===== src/rtl/gpio_filter_pkg.sv =====
`default_nettype none
// +----------------------------------------------------------------------------+
// | Module   : gpio_filter_pkg                                                 |
// | Brief    : Shared defaults and width helper for the GPIO input filter.     |
// | Revision : 1.0 - initial release                                           |
// +----------------------------------------------------------------------------+
package gpio_filter_pkg;

    localparam int GPIO_FILTER_SYNC_STAGES_DEF = 2;
    localparam int GPIO_FILTER_PRESCALE_DEF    = 1;
    localparam int GPIO_FILTER_STABLE_DEF      = 4;

    // Counter width able to hold 0..value-1, never narrower than one bit.
    function automatic int clog2_min1(input int value);
        int w;
        w = (value > 1) ? $clog2(value) : 1;
        return w;
    endfunction

endpackage
`default_nettype wire


===== src/rtl/gpio_filter_pin.sv =====
`default_nettype none
// +----------------------------------------------------------------------------+
// | Module   : gpio_filter_pin                                                 |
// | Brief    : One pin: synchroniser chain, debounce counter, filtered level   |
// |            and optional rise/fall pulses (GPIO_INPUT_FILTER_EDGE_EN).      |
// | Revision : 1.0 - initial release                                           |
// +----------------------------------------------------------------------------+
module gpio_filter_pin
    import gpio_filter_pkg::*;
#(
    parameter int SYNC_STAGES    = GPIO_FILTER_SYNC_STAGES_DEF,
    parameter int STABLE_SAMPLES = GPIO_FILTER_STABLE_DEF
) (
    input  logic clk,
    input  logic rst,
    input  logic i_tick,
    input  logic i_raw,
    output logic o_filtered
`ifdef GPIO_INPUT_FILTER_EDGE_EN
    ,
    output logic o_rise,
    output logic o_fall
`endif
);

    localparam int                 c_CNT_W   = clog2_min1(STABLE_SAMPLES);
    localparam logic [c_CNT_W-1:0] c_CNT_MAX = c_CNT_W'(STABLE_SAMPLES - 1);

    logic [SYNC_STAGES-1:0] r_sync;
    logic [c_CNT_W-1:0]     r_cnt;
    logic                   r_filtered;
    logic                   w_sync_out;
    logic                   w_differ;
    logic                   w_at_max;

    assign w_sync_out = r_sync[SYNC_STAGES-1];
    assign w_differ   = (w_sync_out != r_filtered);
    assign w_at_max   = (r_cnt == c_CNT_MAX);
    assign o_filtered = r_filtered;

    always_ff @(posedge clk or posedge rst) begin
        if (rst) begin
            r_sync <= '0;
        end else begin
            r_sync <= {r_sync[SYNC_STAGES-2:0], i_raw};
        end
    end

    // Any tick where the synchronised level agrees with the output restarts the count.
    always_ff @(posedge clk or posedge rst) begin
        if (rst) begin
            r_cnt      <= '0;
            r_filtered <= 1'b0;
        end else if (i_tick) begin
            if (!w_differ) begin
                r_cnt <= '0;
            end else if (w_at_max) begin
                r_filtered <= w_sync_out;
                r_cnt      <= '0;
            end else begin
                r_cnt <= r_cnt + 1'b1;
            end
        end
    end

`ifdef GPIO_INPUT_FILTER_EDGE_EN
    logic w_flip;
    logic r_rise;
    logic r_fall;

    assign w_flip = i_tick & w_differ & w_at_max;
    assign o_rise = r_rise;
    assign o_fall = r_fall;

    always_ff @(posedge clk or posedge rst) begin
        if (rst) begin
            r_rise <= 1'b0;
            r_fall <= 1'b0;
        end else begin
            r_rise <= w_flip & w_sync_out;
            r_fall <= w_flip & ~w_sync_out;
        end
    end
`endif

endmodule
`default_nettype wire


===== src/rtl/gpio_input_filter.sv =====
`default_nettype none
// +----------------------------------------------------------------------------+
// | Module   : gpio_input_filter                                               |
// | Brief    : Per-bank GPIO input conditioning: synchroniser plus debounce,   |
// |            shared prescaler. Macro GPIO_INPUT_FILTER_EDGE_EN adds          |
// |            io_rise/io_fall edge pulses.                                    |
// | Revision : 1.0 - initial release                                           |
// +----------------------------------------------------------------------------+
module gpio_input_filter
    import gpio_filter_pkg::*;
#(
    parameter int WIDTH          = 32,
    parameter int SYNC_STAGES    = GPIO_FILTER_SYNC_STAGES_DEF,
    parameter int PRESCALE       = GPIO_FILTER_PRESCALE_DEF,
    parameter int STABLE_SAMPLES = GPIO_FILTER_STABLE_DEF
) (
    input  logic             io_clock,
    input  logic             io_reset,
    input  logic [WIDTH-1:0] io_pins_raw,
    output logic [WIDTH-1:0] io_pins_filtered,
    output logic             io_tick
`ifdef GPIO_INPUT_FILTER_EDGE_EN
    ,
    output logic [WIDTH-1:0] io_rise,
    output logic [WIDTH-1:0] io_fall
`endif
);

    if (WIDTH < 1) begin : g_chk_width
        $error("gpio_input_filter: WIDTH must be >= 1");
    end
    if (SYNC_STAGES < 2) begin : g_chk_sync
        $error("gpio_input_filter: SYNC_STAGES must be >= 2");
    end
    if (PRESCALE < 1) begin : g_chk_prescale
        $error("gpio_input_filter: PRESCALE must be >= 1");
    end
    if (STABLE_SAMPLES < 1) begin : g_chk_stable
        $error("gpio_input_filter: STABLE_SAMPLES must be >= 1");
    end

    localparam int                  c_PCNT_W   = clog2_min1(PRESCALE);
    localparam logic [c_PCNT_W-1:0] c_PCNT_MAX = c_PCNT_W'(PRESCALE - 1);

    logic [c_PCNT_W-1:0] r_pcnt;
    logic [c_PCNT_W-1:0] w_pcnt_next;
    logic                r_tick;

    assign w_pcnt_next = (r_pcnt == c_PCNT_MAX) ? '0 : r_pcnt + 1'b1;
    assign io_tick     = r_tick;

    // Tick is registered from the next count so it is low during reset even when PRESCALE=1.
    always_ff @(posedge io_clock or posedge io_reset) begin
        if (io_reset) begin
            r_pcnt <= '0;
            r_tick <= 1'b0;
        end else begin
            r_pcnt <= w_pcnt_next;
            r_tick <= (w_pcnt_next == c_PCNT_MAX);
        end
    end

    for (genvar i = 0; i < WIDTH; i++) begin : g_pin
        gpio_filter_pin #(
            .SYNC_STAGES   (SYNC_STAGES),
            .STABLE_SAMPLES(STABLE_SAMPLES)
        ) u_pin (
            .clk       (io_clock),
            .rst       (io_reset),
            .i_tick    (r_tick),
            .i_raw     (io_pins_raw[i]),
            .o_filtered(io_pins_filtered[i])
`ifdef GPIO_INPUT_FILTER_EDGE_EN
            ,
            .o_rise    (io_rise[i]),
            .o_fall    (io_fall[i])
`endif
        );
    end

endmodule
`default_nettype wire


===== config.mk =====
export PLATFORM = ihp-sg13g2
export DESIGN_NAME = gpio_input_filter
export DESIGN_NICKNAME = d
export VERILOG_FILES = /design/src/rtl/gpio_filter_pkg.sv /design/src/rtl/gpio_filter_pin.sv /design/src/rtl/gpio_input_filter.sv
export SDC_FILE = /design/constraint.sdc
export NUM_CORES = 1
export LEC_CHECK = 0
export BUFFER_PORTS_ARGS = -buffer_cell sg13g2_buf_2
export CORE_MARGIN = 25
export CORE_UTILIZATION = 55
export CTS_CLUSTER_DIAMETER = 50
export DETAILED_ROUTE_END_ITERATION = 6
export PLACE_DENSITY = 0.78
export SYNTH_ARGS = -nofsm -noshare
export SYNTH_HDL_FRONTEND = slang
export SYNTH_SLANG_ARGS = --single-unit

===== constraint.sdc =====
create_clock -name io_clock -period 4.4 [get_ports io_clock]
set_input_delay 0.22 -clock io_clock [delete_from_list [all_inputs] [get_ports io_clock]]
set_output_delay 0.22 -clock io_clock [all_outputs]
set_load 0.005 [all_outputs]

===== ihp-sg13g2_excerpts/config.mk =====
# From ihp-sg13g2/config.mk (excerpt)
# A value set with ?= is a default, which the design's own settings replace.
export DONT_USE_CELLS += \
sg13g2_lgcp_1 \
sg13g2_sighold \
sg13g2_slgcp_1 \
sg13g2_dfrbp_2
export MIN_ROUTING_LAYER    ?= Metal2
export MAX_ROUTING_LAYER    ?= Metal5

===== ihp-sg13g2_excerpts/tech.lef =====
# From ihp-sg13g2/lef/sg13g2_tech.lef (excerpt)
LAYER Metal1
  TYPE ROUTING ;
  DIRECTION HORIZONTAL ;
  PITCH 0.42 ;
  WIDTH 0.16 ;
END Metal1
LAYER Metal2
  TYPE ROUTING ;
  DIRECTION VERTICAL ;
  PITCH 0.48 ;
  WIDTH 0.20 ;
END Metal2
LAYER Metal3
  TYPE ROUTING ;
  DIRECTION HORIZONTAL ;
  PITCH 0.42 ;
  WIDTH 0.20 ;
END Metal3
LAYER Metal4
  TYPE ROUTING ;
  DIRECTION VERTICAL ;
  PITCH 0.48 ;
  WIDTH 0.20 ;
END Metal4
LAYER Metal5
  TYPE ROUTING ;
  DIRECTION HORIZONTAL ;
  PITCH 0.42 ;
  WIDTH 0.20 ;
END Metal5
# From ihp-sg13g2/lef/sg13g2_stdcell.lef (excerpt)
SITE CoreSite
  CLASS CORE ;
  SIZE 0.48 BY 3.78 ;
END CoreSite

===== ihp-sg13g2_excerpts/setRC.tcl =====
# From ihp-sg13g2/setRC.tcl (excerpt)
# Resistance in kohm and capacitance in pF, per um of wire. Final timing uses extracted values instead.
set_layer_rc -layer Metal2 -resistance 2.53519E-03 -capacitance 1.69121E-04
set_layer_rc -layer Metal3 -resistance 1.54329E-03 -capacitance 1.82832E-04
set_layer_rc -layer Metal4 -resistance 6.31424E-04 -capacitance 1.66454E-04
set_layer_rc -layer Metal5 -resistance 6.84051E-04 -capacitance 8.57431E-05
set_wire_rc -signal -resistance 2.07259E-03 -capacitance 1.73072E-04
set_wire_rc -clock -resistance 2.48603E-03 -capacitance 1.44812E-04

===== ihp-sg13g2_excerpts/cells.lib =====
/* Parts of the Liberty data used for synthesis and timing (excerpt, values as in the source).
   Cells: for some kinds of gate, the type with the most total area after synthesis (run 1). It also
   covers part of the worst setup path after layout (run 1). Some of that path's arcs have their
   delay table, with only the index points near the path's slews and loads. Everything else is left
   out. */
/* ihp-sg13g2/lib/sg13g2_stdcell_typ_1p20V_25C.lib */
library (sg13g2_stdcell_typ_1p20V_25C) {
  delay_model : table_lookup;
  capacitive_load_unit (1,pf);
  leakage_power_unit : "1pW";
  time_unit : "1ns";
  voltage_unit : "1V";
  nom_temperature : 25;
  nom_voltage : 1.2;
  operating_conditions (sg13g2_stdcell_typ_1p20V_25C) {
    process : 1;
    temperature : 25;
    voltage : 1.2;
  }
  lu_table_template (TIMING_DELAY_7x7ds1) {
    variable_1 : input_net_transition;
    variable_2 : total_output_net_capacitance;
  }
  cell (sg13g2_buf_1) {
    area : 7.2576;
    pin (X) {
      direction : "output";
      function : "A";
      timing () {
        related_pin : "A";
        timing_sense : positive_unate;
        timing_type : combinational;
        cell_rise (TIMING_DELAY_7x7ds1) {
          index_1 ("0.0966, 0.174");
          index_2 ("0.0234, 0.039, 0.0648");
          values ( \
            "0.149228, 0.192875, 0.26469", \
            "0.170779, 0.214343, 0.286279" \
          );
        }
      }
    }
    pin (A) {
      direction : "input";
      capacitance : 0.00226339;
      rise_capacitance : 0.00229273;
      fall_capacitance : 0.00223405;
    }
  }
  cell (sg13g2_buf_16) {
    area : 45.36;
    cell_leakage_power : 1385.39;
    pin (X) {
      direction : "output";
      function : "A";
    }
    pin (A) {
      direction : "input";
      capacitance : 0.0170499;
      rise_capacitance : 0.0173358;
      fall_capacitance : 0.016764;
    }
  }
  cell (sg13g2_dfrbpq_1) {
    area : 48.9888;
    cell_leakage_power : 510.516;
    pin (Q) {
      direction : "output";
      function : "IQ";
      timing () {
        related_pin : "CLK";
        timing_sense : non_unate;
        timing_type : rising_edge;
        cell_rise (TIMING_DELAY_7x7ds1) {
          index_1 ("0.0186, 0.0966");
          index_2 ("0.001, 0.0234, 0.039");
          values ( \
            "0.156312, 0.221556, 0.264872", \
            "0.193883, 0.259702, 0.303134" \
          );
        }
      }
    }
    pin (CLK) {
      direction : "input";
      capacitance : 0.00276968;
      rise_capacitance : 0.00296935;
      fall_capacitance : 0.00253673;
    }
    pin (D) {
      direction : "input";
      capacitance : 0.00141962;
      rise_capacitance : 0.00140953;
      fall_capacitance : 0.00142972;
    }
    pin (RESET_B) {
      direction : "input";
      capacitance : 0.00508666;
      rise_capacitance : 0.00509659;
      fall_capacitance : 0.00507838;
    }
    ff (IQ,IQN) {
      clear : "RESET_B'";
      clocked_on : "CLK";
      next_state : "D";
    }
  }
  cell (sg13g2_mux2_1) {
    area : 18.144;
    cell_leakage_power : 246.339;
    pin (X) {
      direction : "output";
      function : "(!S*A0)+(S*A1)";
      timing () {
        related_pin : "A0";
        timing_sense : positive_unate;
        timing_type : combinational;
        cell_fall (TIMING_DELAY_7x7ds1) {
          index_1 ("0.0186, 0.0966");
          index_2 ("0.001, 0.0234, 0.039");
          values ( \
            "0.0971854, 0.171616, 0.209093", \
            "0.128783, 0.204304, 0.241968" \
          );
        }
      }
    }
    pin (A0) {
      direction : "input";
      capacitance : 0.00278055;
      rise_capacitance : 0.00282301;
      fall_capacitance : 0.00273808;
    }
    pin (A1) {
      direction : "input";
      capacitance : 0.00288461;
      rise_capacitance : 0.0029269;
      fall_capacitance : 0.00284232;
    }
    pin (S) {
      direction : "input";
      capacitance : 0.00505031;
      rise_capacitance : 0.00509659;
      fall_capacitance : 0.00500403;
    }
  }
  cell (sg13g2_nand2_2) {
    area : 10.8864;
    pin (Y) {
      direction : "output";
      function : "!(A*B)";
      timing () {
        related_pin : "A";
        timing_sense : negative_unate;
        timing_type : combinational;
        cell_fall (TIMING_DELAY_7x7ds1) {
          index_1 ("0.0966, 0.174, 0.3294");
          index_2 ("0.001, 0.0468");
          values ( \
            "0.0486642, 0.169885", \
            "0.0604594, 0.205843", \
            "0.0763355, 0.262417" \
          );
        }
      }
    }
    pin (A) {
      direction : "input";
      capacitance : 0.00559162;
      rise_capacitance : 0.00568422;
      fall_capacitance : 0.00549903;
    }
    pin (B) {
      direction : "input";
      capacitance : 0.00571313;
      rise_capacitance : 0.00595231;
      fall_capacitance : 0.00547395;
    }
  }
  cell (sg13g2_o21ai_1) {
    area : 9.072;
    pin (Y) {
      direction : "output";
      function : "!((A1+A2)*B1)";
      timing () {
        related_pin : "A2";
        timing_sense : negative_unate;
        timing_type : combinational;
        cell_rise (TIMING_DELAY_7x7ds1) {
          index_1 ("0.0186, 0.0966");
          index_2 ("0.001, 0.0234");
          values ( \
            "0.0584838, 0.216364", \
            "0.0878974, 0.251992" \
          );
        }
      }
    }
    pin (A1) {
      direction : "input";
      capacitance : 0.00337155;
      rise_capacitance : 0.00346418;
      fall_capacitance : 0.00327892;
    }
    pin (A2) {
      direction : "input";
      capacitance : 0.0033406;
      rise_capacitance : 0.00352754;
      fall_capacitance : 0.00315366;
    }
    pin (B1) {
      direction : "input";
      capacitance : 0.00320963;
      rise_capacitance : 0.00329962;
      fall_capacitance : 0.00311964;
    }
  }
  cell (sg13g2_xnor2_1) {
    area : 14.5152;
    cell_leakage_power : 194.767;
    pin (Y) {
      direction : "output";
      function : "!(A^B)";
    }
    pin (A) {
      direction : "input";
      capacitance : 0.00562179;
      rise_capacitance : 0.00565498;
      fall_capacitance : 0.0055886;
    }
    pin (B) {
      direction : "input";
      capacitance : 0.00508831;
      rise_capacitance : 0.00510961;
      fall_capacitance : 0.00506701;
    }
  }
}

The excerpt's cells in the synthesized netlist (run 1)

Instances and area:

| library cell     | count | area of all instances (um^2) |
|---|---|---|
| dfrbpq_1         | 161   | 7887.2 |
| mux2_1           | 86    | 1560.4 |
| xnor2_1          | 32    | 464.5 |
| buf_16           | 10    | 453.6 |
| o21ai_1          | 32    | 290.3 |
| buf_1            | 32    | 232.2 |
| nand2_2          | 10    | 108.9 |
| other types (11) | 134   | 1235.6 |
| total            | 497   | 12232.7 |

Worst setup path after layout (run 1), arc by arc

Loads are pin plus wire capacitance. Wire resistance can move a delay away from a plain table lookup.

Path kind: reg-to-reg
Clock arrival at the launching flip-flop: 0.3634 ns

Arc by arc:

| library cell | arc      | edges        | wire delay to the input (ns) | input transition (ns) | fanout | output load (pF) | cell delay (ns) | output arrival (ns) |
|---|---|---|---|---|---|---|---|---|
| dfrbpq_1     | CLK to Q | rise to rise | 0.0000                       | 0.0253                | 6      | 0.0293           | 0.2408          | 0.6042 |
| buf_1        | A to X   | rise to rise | 0.0001                       | 0.1244                | 5      | 0.0260           | 0.1639          | 0.7682 |
| buf_1        | A to X   | rise to rise | 0.0002                       | 0.1122                | 7      | 0.0355           | 0.1872          | 0.9556 |
| buf_1        | A to X   | rise to rise | 0.0003                       | 0.1502                | 7      | 0.0356           | 0.1979          | 1.1538 |
| buf_1        | A to X   | rise to rise | 0.0006                       | 0.1509                | 8      | 0.0425           | 0.2172          | 1.3716 |
| nand2_2      | A to Y   | rise to fall | 0.0010                       | 0.1785                | 1      | 0.0048           | 0.0730          | 1.4456 |
| mux2_1       | A0 to X  | fall to fall | 0.0000                       | 0.0527                | 1      | 0.0046           | 0.1230          | 1.5686 |
| o21ai_1      | A2 to Y  | fall to rise | 0.0000                       | 0.0399                | 1      | 0.0048           | 0.0938          | 1.6623 |

Arrival: 1.6624 ns
Required time: 4.6288 ns
Slack: 2.9664 ns

==> out/metrics.csv, run 1 <==
metric,value,unit
CTS Buffer Depth,3,
Max transition margin,0.909,
count of vias placed by the detailed router,3826,
endpoints failing setup,0,
CP bufs+invs,4,
maximum clock rate,698,MHz
area growth from synthesis to layout,17.9,%
Lkg Pwr,596,nW
aggregate negative setup slack,0,ns
cells traversed along the worst timing path,buf_1 > buf_1 > buf_1 > buf_1 > nand2_2 > mux2_1 > o21ai_1,
CTS tree,built,
clock network power share,0.306,
final design instance area without fill,14400,um^2
signal arrival time at the worst endpoint,1.66,ns
Post-CTS Setup Bufs,0,
"most used cell, CP",buf_1,
Total Die Area,39700,um^2
RSZ-0062 raised after global routing,false,
nets in the synthesized netlist,531,
proportion of power drawn by combinational gates,0.142,
Yosys Warn Count,1,
Total GRT Usage,0.0591,
Power Internal,4.05,mW
number of flip-flops and latches in the synthesized netlist,161,
Multi-input gate area,3570,um^2
initial antenna violation count,0,
wire length after detailed routing,16700,um
distinct cell type count of the synthesized netlist,18,
CTS sink cnt,161,
Resize count post-CTS,0,
Switching Share,0.195,
final routed wire length divided by cell count,25.9,um
via count of the first global-routing pass,4170,
DP HPWL,11500,um
worst supply voltage drop on vdd,0.00408,V
Die Height,199,um
Syn Std Cell Area,12200,um^2
proportion of layout cells with a drive suffix above 1,0.204,
Placeable Area,21900,um^2
Switch Pwr,0.983,mW
slowest stage cell on the critical path,dfrbpq_1,
leading post-synthesis cells by cell area,"dfrbpq_1 (64%), mux2_1 (13%), xnor2_1 (3.8%)",
number of detailed-routing iterations run before antenna repair,4,
min Tclk post-route,1.43,ns
max incr delay on CP,0.24,ns
synthesized-area fraction occupied by and/or/nand/nor cells,0.0920,
final design utilization,0.659,
Top Ports,67,
final cell count without fillers,643,
failing checks,max-fanout violations,
max capacitance violation total,0,
# nets final,678,
post-route setup slack,2.97,ns
slew at the pin closest to its max-slew limit,0.229,ns
number of well-tap cells placed,0,
number of diodes added for antenna fixing,0,
sequential standard cell area,7890,um^2
sequential-to-total area share from yosys stat,0.645,
drt via density,5.95,
worst-path maximum fanout,8,
count of final max-slew check failures,0,
Yosys top cell area share,0.645,
H-tree depth,5,
DRC Markers,0,
Horiz. Die Dim,199,um
clock-pin slew on the worst setup and hold paths,0.03,ns
Top delay family on crit path,buffers and inverters,
Post-Synthesis Cells,497,
"Avg Cell Area, Syn",24.6,um^2
overall power after layout,5.03,mW
clock insertion delay at the later pin of the skew report,0.37,ns
I/O Buffers,66,
DRC marker count from the first detailed-route iteration,187,
root buffer selected by CTS,buf_8,
result of the run,"complete, but fails checks",
number of nets with antenna violations after routing,0,
part of the total power dissipated in sequential elements,0.552,
pins over their fanout limit,1,
number of cells after detailed placement,561,
instance area after placement,12400,um^2
clk_skew,0.00404,ns
effective utilization at floorplan,0.559,
count of final hold-check violations,0,
power density relative to cell area,349,nW/um^2
final weighted congestion in routability-driven placement,0.511,
number of CTS-inserted buffers,49,
xor-xnor portion of the synthesized cell area,0.0380,
endpoint required time on the critical path,4.63,ns
type of element launching the critical path,flip-flop,
final worst hold slack,0.175,ns
dominant synthesized flop cell,dfrbpq_1,
critical path capture point type,flip-flop,
main combinational cell family by area after synthesis,multiplexers,
share of the clock period used by the worst path after layout,0.326,
number of rows in the core area,39,
cell accounting for the most synthesized area,dfrbpq_1,
share of the synthesized area in compound gates (AO/OA/AOI/OAI),0.0341,
total overflow reported by the global router,0,
classification of the worst-slack hold path,in -> async,
largest net degree at the start of global routing,17,
portion of netlist area occupied by mux cells,0.128,
Filler Cells Inserted,944,
crit path kind,reg -> reg,
pre-CTS WS,2.62,ns
first-pass GRT wire length,27100,um
## final timing paths
| kind | start | endpoint | slack, ns | cells past startpoint |
|---|---|---|---|---|
| worst min register to register | g_pin[29].u_pin.r_sync[0]$_DFF_PP0_ | g_pin[29].u_pin.r_sync[1]$_DFF_PP0_ | 0.19 | 0 |
| worst max-delay path | io_tick$_DFF_PP0_ | g_pin[27].u_pin.r_cnt[1]$_DFFE_PP0P_ | 2.97 | 7 |
| worst max register to register | io_tick$_DFF_PP0_ | g_pin[27].u_pin.r_cnt[1]$_DFFE_PP0P_ | 2.97 | 7 |
| worst min-delay path | io_reset | g_pin[15].u_pin.r_sync[1]$_DFF_PP0_ | 0.17 | 2 |
| max in group asynchronous | io_reset | g_pin[5].u_pin.o_filtered$_DFFE_PP0P_ | 3.05 | 7 |
| min in group io_clock | g_pin[29].u_pin.r_sync[0]$_DFF_PP0_ | g_pin[29].u_pin.r_sync[1]$_DFF_PP0_ | 0.19 | 0 |
## power by group through the flow
stage	clock network, mW	logic (mW)	registers [mW]
floorplan	0	0.579	2.73
global placement	0	0.674	2.76
detailed placement	0	0.704	2.79
CTS	1.56	0.732	2.78
global route	1.62	0.800	2.82
finish	1.54	0.715	2.78
## what timing repair did
item / in CTS / in global routing
hold buffers: 32 / 0
hold endpoints to repair: 32 / 0
endpoints found under the setup margin: 0 / 0
## registers in the layout, indices dropped and copies added, names as in the netlist
register and cells:
g_pin.u_pin.o_filtered 32, g_pin.u_pin.r_cnt 64, g_pin.u_pin.r_sync 64, io_tick 1
## logic make-up (layout without fill, tap and decap cells)
kind of cell	count (synthesis)	in the layout
other	1	1
flip-flops	161	161
multiplexers	86	86
AND/OR/NAND/NOR	128	128
buffers and inverters	47	193
AO/OA/AOI/OAI	42	42
XOR/XNOR	32	32
## cell type report
cell class / count / share of cell area
clock buffer: 49 / 0.104
clock inverter: 1 / 0.000378
inverter: 1 / 0.000378
multi-input combinational: 288 / 0.247
sequential: 161 / 0.547
tie: 1 / 0.000503
timing repair buffer: 142 / 0.0999
## routing by layer
layer   global-route usage  wire (um)
Metal3              0.0862       6690
Metal2               0.158       9860
Metal5                   0          9
Metal4                   0        112
## synthesized netlist by cell type (3+ instances only)
master / instances
buf_1: 32
a21o_1: 10
nand2_1: 22
buf_16: 10
nor2_1: 32
buf_8: 3
nand2b_1: 22
nor3_2: 6
nand2_2: 10
nor3_1: 4
dfrbpq_1: 161
nand3_1: 32
o21ai_1: 32
xnor2_1: 32
mux2_1: 86
## cells in the final DEF, fill, tap and decap left out
cell | synthesis | layout
xnor2_1 | 32 | 32
tiehi | 1 | 1
nor3_1 | 4 | 4
nor2_1 | 32 | 32
dlygate4sd3_1 | 0 | 32
dfrbpq_1 | 161 | 161
nand2_2 | 10 | 10
buf_2 | 1 | 66
buf_16 | 10 | 16
nand2b_1 | 22 | 22
nand3_1 | 32 | 32
nor3_2 | 6 | 6
inv_1 | 1 | 2
buf_1 | 32 | 44
nand2_1 | 22 | 22
mux2_1 | 86 | 86
a21o_1 | 10 | 10
buf_8 | 3 | 33
o21ai_1 | 32 | 32
Power figures use the tool's default switching activity.
==> run 2: changes to the inputs <==
Clock period 4.4 ns to 1.47 ns, I/O delays scaled along.
==> out/metrics.csv, run 2 (same netlist as run 1, synthesis figures left out) <==
metric,value,unit,change
Top Ports,67,,unchanged
Placeable Area,21900,um^2,unchanged
Resize count post-CTS,0,,unchanged
endpoints failing setup,0,,unchanged
Switch Pwr,2.99,mW,was 0.983 mW
"most used cell, CP",buf_1,,unchanged
number of nets with antenna violations after routing,0,,unchanged
root buffer selected by CTS,buf_8,,unchanged
number of cells after detailed placement,569,,was 561
Metal2 wire length,10400,um,was 9860 um
min Tclk post-route,1.19,ns,
Total Die Area,39700,um^2,unchanged
source of the worst register-to-register timing path,io_tick$_DFF_PP0_,,unchanged
clock network power share,0.306,,about the same
maximum clock rate,840,MHz,
H-tree depth,5,,unchanged
DRC Markers,0,,unchanged
I/O Buffers,66,,unchanged
Worst Setup SP,io_tick$_DFF_PP0_,,unchanged
share of the clock period used by the worst path after layout,0.810,,
wire length after detailed routing,17300,um,"was 16,700 um"
Switching Share,0.198,,was 0.195
DRC marker count from the first detailed-route iteration,166,,was 187
aggregate negative setup slack,0,ns,unchanged
final cell count without fillers,652,,was 643
RSZ-0062 raised after global routing,false,,unchanged
Top delay family on crit path,buffers and inverters,,unchanged
max capacitance violation total,0,,unchanged
"commonest non-fill, non-tap cell in the layout",dfrbpq_1,,unchanged
Total GRT Usage,0.0608,,was 0.0591
cells traversed along the worst timing path,buf_1 > buf_1 > buf_2,,was buf_1 > buf_1 > buf_1 > buf_1 > nand2_2 > mux2_1 > o21ai_1
critical path capture point type,primary output,,was flip-flop
via count of the first global-routing pass,4196,,"was 4,170"
"top library cells by usage in the layout, fill and taps aside","dfrbpq_1 (161), mux2_1 (86), buf_2 (70)",,"was dfrbpq_1 (161), mux2_1 (86), buf_2 (66)"
initial antenna violation count,0,,unchanged
Min-Delay Path Depth,2,,
endpoint required time on the critical path,1.40,ns,was 4.63 ns
Power Internal,12.1,mW,was 4.05 mW
CTS tree,built,,unchanged
clk_skew,0.00373,ns,was 0.00404 ns
drt via density,5.92,,was 5.95
crit path kind,reg -> out,,was reg -> reg
number of CTS-inserted buffers,49,,unchanged
total overflow reported by the global router,0,,unchanged
clock-pin slew on the worst setup and hold paths,0.03,ns,about the same
DP HPWL,12100,um,"was 11,500 um"
first-pass GRT wire length,27800,um,"was 27,100 um"
Max transition margin,0.907,,was 0.909
number of diodes added for antenna fixing,0,,unchanged
part of the total power dissipated in sequential elements,0.549,,was 0.552
number of cells on the worst reg-to-reg path,5,,was 7
CP bufs+invs,3,,was 4
max incr delay on CP,0.23,ns,was 0.24 ns
worst supply voltage drop on vdd,0.00956,V,was 0.00408 V
# nets final,687,,was 678
r2r setup slk,0.39,ns,was 2.97 ns
Filler Cells Inserted,921,,was 944
count of vias placed by the detailed router,3861,,"was 3,826"
number of rows in the core area,39,,unchanged
number of logic stages on the critical path including buffering,3,,was 7
signal arrival time at the worst endpoint,1.12,ns,was 1.66 ns
pre-CTS WS,0.401,ns,was 2.62 ns
power density relative to cell area,1040,nW/um^2,was 349 nW/um^2
number of well-tap cells placed,0,,unchanged
classification of the worst-slack hold path,in -> reg,,was in -> async
result of the run,"complete, but fails checks",,unchanged
effective utilization at floorplan,0.559,,unchanged
count of final max-slew check failures,0,,unchanged
DR WL Metal4,194,um,was 112 um
slowest stage cell on the critical path,dfrbpq_1,,unchanged
worst-path maximum fanout,8,,unchanged
largest net degree at the start of global routing,17,,unchanged
worst setup path end,io_tick,,was g_pin[27].u_pin.r_cnt[1]$_DFFE_PP0P_
pins over their fanout limit,1,,unchanged
Worst R2R End,g_pin[13].u_pin.r_cnt[1]$_DFFE_PP0P_,,was g_pin[27].u_pin.r_cnt[1]$_DFFE_PP0P_
post-route setup slack,0.279,ns,was 2.97 ns
failing checks,max-fanout violations,,unchanged
Metal3 wire length,6730,um,was 6690 um
slew at the pin closest to its max-slew limit,0.233,ns,was 0.229 ns
CTS sink cnt,161,,unchanged
count of final hold-check violations,0,,unchanged
final weighted congestion in routability-driven placement,0.518,,was 0.511
clock insertion delay at the later pin of the skew report,0.36,ns,was 0.37 ns
Die Height,199,um,unchanged
proportion of layout cells with a drive suffix above 1,0.210,,was 0.204
Lkg Pwr,595,nW,was 596 nW
final routed wire length divided by cell count,26.6,um,was 25.9 um
type of element launching the critical path,flip-flop,,unchanged
proportion of power drawn by combinational gates,0.145,,was 0.142
CTS Buffer Depth,3,,unchanged
number of detailed-routing iterations run before antenna repair,4,,unchanged
Horiz. Die Dim,199,um,unchanged
area growth from synthesis to layout,18.6,%,was 17.9%
run 2: how the worst min path moves through the flow:
stage	startpoint	endpoint	slack (ns)
final	io_pins_raw[10]	g_pin[10].u_pin.r_sync[0]$_DFF_PP0_	0.17
after global routing	io_pins_raw[17]	g_pin[17].u_pin.r_sync[0]$_DFF_PP0_	0.15
after CTS	io_pins_raw[26]	g_pin[26].u_pin.r_sync[0]$_DFF_PP0_	0.14
after detailed placement	io_pins_raw[11]	g_pin[11].u_pin.r_sync[0]$_DFF_PP0_	0.16
after global placement	io_pins_raw[14]	g_pin[14].u_pin.r_sync[0]$_DFF_PP0_	0.16
after floorplan	io_pins_raw[0]	g_pin[0].u_pin.r_sync[0]$_DFF_PP0_	0.11
run 2: cell type report:
class	count	area, um^2	area share
Clock buffer	49	1500	0.104
Multi-Input combinational cell	288	3570	0.246
Sequential cell	161	7890	0.544
Timing Repair Buffer	151	1530	0.105
Inverter	1	10.9	0.000750
Clock inverter	1	5.44	0.000375
Tie cell	1	7.26	0.000500
run 2: timing repair:
action                    4_1_cts  5_1_grt
hold endpoints to repair       35        0
setup buffers                   0        0
hold buffers                   33        0
run 2: routing by layer:
| metal | track usage | up-vias | share of wire |
|---|---|---|---|
| Metal1 | - | 2102 | - |
| Metal2 | 0.165 | 1726 | 0.60 |
| Metal3 | 0.0871 | 33 | 0.39 |
| Metal4 | 0 | 0 | 0.011 |
| Metal5 | 0 | - | 0 |
run 2: power by group through the flow:
stage / clock [mW] / sequential, mW / combinational [mW]
2_1_floorplan: 0 / 8.13 / 1.73
6_report: 4.62 / 8.30 / 2.19
4_1_cts: 4.69 / 8.30 / 2.23
5_1_grt: 4.88 / 8.42 / 2.42
3_3_place_gp: 0 / 8.25 / 2.03
3_5_place_dp: 0 / 8.34 / 2.14
run 2: through the flow:
stage	area [um^2]	hold WS, ns	total power [mW]	utilization
2_1_floorplan	12200	0.106	9.86	-
3_3_place_gp	12500	0.164	10.3	0.570
3_5_place_dp	12500	0.165	10.5	0.570
4_1_cts	14500	0.144	15.2	0.664
5_1_grt	14500	0.145	15.7	0.664
6_report	14500	0.170	15.1	0.664
run 2: worst reg2reg max path, stage delays in order (launching register included):
cell and delay, ns:
dfrbpq_1 0.23, buf_1 0.20, buf_1 0.20, nand2_1 0.09, mux2_1 0.14, o21ai_1 0.09
==> run 3: changes to the inputs <==
Settings changed: CORE_UTILIZATION 55 to 52, PLACE_DENSITY 0.78 to 0.77.
Clock period 1.47 ns to 1 ns, I/O delays scaled along.
==> out/metrics.csv, run 3 (same netlist as run 1, synthesis figures left out) <==
metric,value,unit,change
result of the run,"complete, but fails checks",,unchanged
failing checks,max-fanout violations,,unchanged
max capacitance violation total,0,,unchanged
share of the clock period used by the worst path after layout,0.918,,
clock insertion delay at the later pin of the skew report,0.38,ns,was 0.36 ns
slew at the pin closest to its max-slew limit,0.231,ns,was 0.233 ns
Min-Delay Startpoint,io_pins_raw[17],,was io_pins_raw[10]
number of detailed-routing iterations run before antenna repair,4,,unchanged
root buffer selected by CTS,buf_8,,unchanged
endpoint of the worst hold path,g_pin[17].u_pin.r_sync[0]$_DFF_PP0_,,was g_pin[10].u_pin.r_sync[0]$_DFF_PP0_
Horiz. Die Dim,203,um,was 199 um
classification of the worst-slack hold path,in -> reg,,unchanged
number of CTS-inserted buffers,49,,unchanged
Max transition margin,0.908,,was 0.907
Top delay family on crit path,buffers and inverters,,unchanged
sequential standard cell area,7890,um^2,about the same
via count of the first global-routing pass,4196,,unchanged
Metal3 wire length,7100,um,was 6730 um
clk_skew,0.0199,ns,was 0.00373 ns
final weighted congestion in routability-driven placement,0.521,,was 0.518
number of rows in the core area,40,,was 39
CP bufs+invs,2,,was 3
DRC marker count from the first detailed-route iteration,197,,was 166
pre-CTS WS,0.0176,ns,was 0.401 ns
first-pass GRT wire length,27100,um,"was 27,800 um"
clock-pin slew on the worst setup and hold paths,0.02,ns,was 0.03 ns
post-route setup slack,0.0817,ns,was 0.279 ns
crit path kind,reg -> reg,,was reg -> out
Lkg Pwr,660,nW,was 595 nW
number of cells on the worst reg-to-reg path,5,,unchanged
pins over their fanout limit,1,,unchanged
initial antenna violation count,0,,unchanged
proportion of layout cells with a drive suffix above 1,0.235,,was 0.210
CTS Buffer Depth,3,,unchanged
final routed wire length divided by cell count,25.8,um,was 26.6 um
Total GRT Usage,0.0563,,was 0.0608
largest net degree at the start of global routing,17,,unchanged
Top Ports,67,,unchanged
Min-Delay Path Depth,2,,unchanged
maximum clock rate,1090,MHz,
total overflow reported by the global router,0,,unchanged
# nets final,694,,was 687
cells traversed along the worst timing path,buf_2 > buf_2 > nand2_2 > mux2_1 > o21ai_1,,was buf_1 > buf_1 > buf_2
Post-CTS Setup Bufs,0,,unchanged
power density relative to cell area,1510,nW/um^2,was 1040 nW/um^2
wire length after detailed routing,17000,um,"was 17,300 um"
effective utilization at floorplan,0.530,,was 0.559
Worst Setup SP,io_tick$_DFF_PP0_,,unchanged
endpoints failing setup,0,,unchanged
number of diodes added for antenna fixing,0,,unchanged
CTS tree,built,,unchanged
number of cells after detailed placement,576,,was 569
area growth from synthesis to layout,19.8,%,was 18.6%
Multi-input gate area,3570,um^2,unchanged
CTS sink cnt,161,,unchanged
Die Height,203,um,was 199 um
min Tclk post-route,0.918,ns,
worst-path maximum fanout,8,,unchanged
DRC Markers,0,,unchanged
H-tree depth,5,,unchanged
"top library cells by usage in the layout, fill and taps aside","dfrbpq_1 (160), mux2_1 (86), buf_2 (82)",,"was dfrbpq_1 (161), mux2_1 (86), buf_2 (70)"
critical path capture point type,flip-flop,,was primary output
Worst R2R End,g_pin[4].u_pin.r_cnt[1]$_DFFE_PP0P_,,was g_pin[13].u_pin.r_cnt[1]$_DFFE_PP0P_
aggregate negative setup slack,0,ns,unchanged
number of nets with antenna violations after routing,0,,unchanged
endpoint required time on the critical path,1.23,ns,was 1.40 ns
signal arrival time at the worst endpoint,1.15,ns,was 1.12 ns
max incr delay on CP,0.22,ns,was 0.23 ns
final worst hold slack,0.132,ns,was 0.170 ns
worst supply voltage drop on vdd,0.0130,V,was 0.00956 V
Placeable Area,23100,um^2,"was 21,900 um^2"
r2r setup slk,0.08,ns,was 0.39 ns
final cell count without fillers,659,,was 652
type of element launching the critical path,flip-flop,,unchanged
DP HPWL,12000,um,"was 12,100 um"
"most used cell, CP",buf_2,,was buf_1
I/O Buffers,66,,unchanged
slowest stage cell on the critical path,dfrbpq_2,,was dfrbpq_1
Metal2 wire length,9860,um,"was 10,400 um"
count of final max-slew check failures,0,,unchanged
drt via density,5.93,,was 5.92
number of well-tap cells placed,0,,unchanged
final design utilization,0.635,,was 0.664
count of vias placed by the detailed router,3910,,"was 3,861"
count of final hold-check violations,0,,unchanged
DR WL Metal4,74,um,was 194 um
Filler Cells Inserted,1043,,was 921
source of the worst register-to-register timing path,io_tick$_DFF_PP0_,,unchanged
RSZ-0062 raised after global routing,false,,unchanged
"commonest non-fill, non-tap cell in the layout",dfrbpq_1,,unchanged
Total Die Area,41400,um^2,"was 39,700 um^2"
[run 3: worst max path at each step]
stage,to,depth (start not counted)
after floorplan,g_pin[0].u_pin.o_filtered$_DFFE_PP0P_,1
after global routing,g_pin[6].u_pin.r_cnt[1]$_DFFE_PP0P_,5
after global placement,g_pin[1].u_pin.r_cnt[1]$_DFFE_PP0P_,5
after detailed placement,g_pin[0].u_pin.r_cnt[1]$_DFFE_PP0P_,5
after CTS,g_pin[4].u_pin.r_cnt[1]$_DFFE_PP0P_,5
final,g_pin[4].u_pin.r_cnt[1]$_DFFE_PP0P_,5
[run 3: power by group]
group	internal (mW)	total (mW)	switching [mW]
clock	4.74	6.78	2.04
combinational	1.98	3.22	1.24
sequential	11.1	12.2	1.08
[run 3: stage by stage]
step / cell area, um^2 / total power [mW]
floorplan: 12200 / 14.5
global placement: 12600 / 15.1
detailed placement: 12600 / 15.4
CTS: 14600 / 22.4
global route: 14700 / 23.1
finish: 14700 / 22.2
[run 3: final cells by class]
type                    count  share of cell area
flip-flops and latches    161               0.538
multi-input cells         288               0.243
repair buffers            158               0.114
clock buffers              49               0.103
inverters                   1            0.000743
tie cells                   1            0.000495
clock inverters             1            0.000371
[run 3: worst register-to-register path: stages, from the launching register on]
cell,delay (ns)
dfrbpq_2,0.22
buf_2,0.14
buf_2,0.15
nand2_2,0.05
mux2_1,0.12
o21ai_1,0.11
[run 3: per-layer routing]
metal | global-route usage | share of wire | vias up
Metal5 | 0 | 0 | -
Metal4 | 0 | 0.0043 | 0
Metal1 | - | - | 2134
Metal3 | 0.0846 | 0.42 | 25
Metal2 | 0.147 | 0.58 | 1751
[run 3: repair_timing]
item,in CTS,in global routing
endpoints found under the setup margin,0,11
hold endpoints to repair,32,3
resized for setup,0,3
hold buffers,32,1
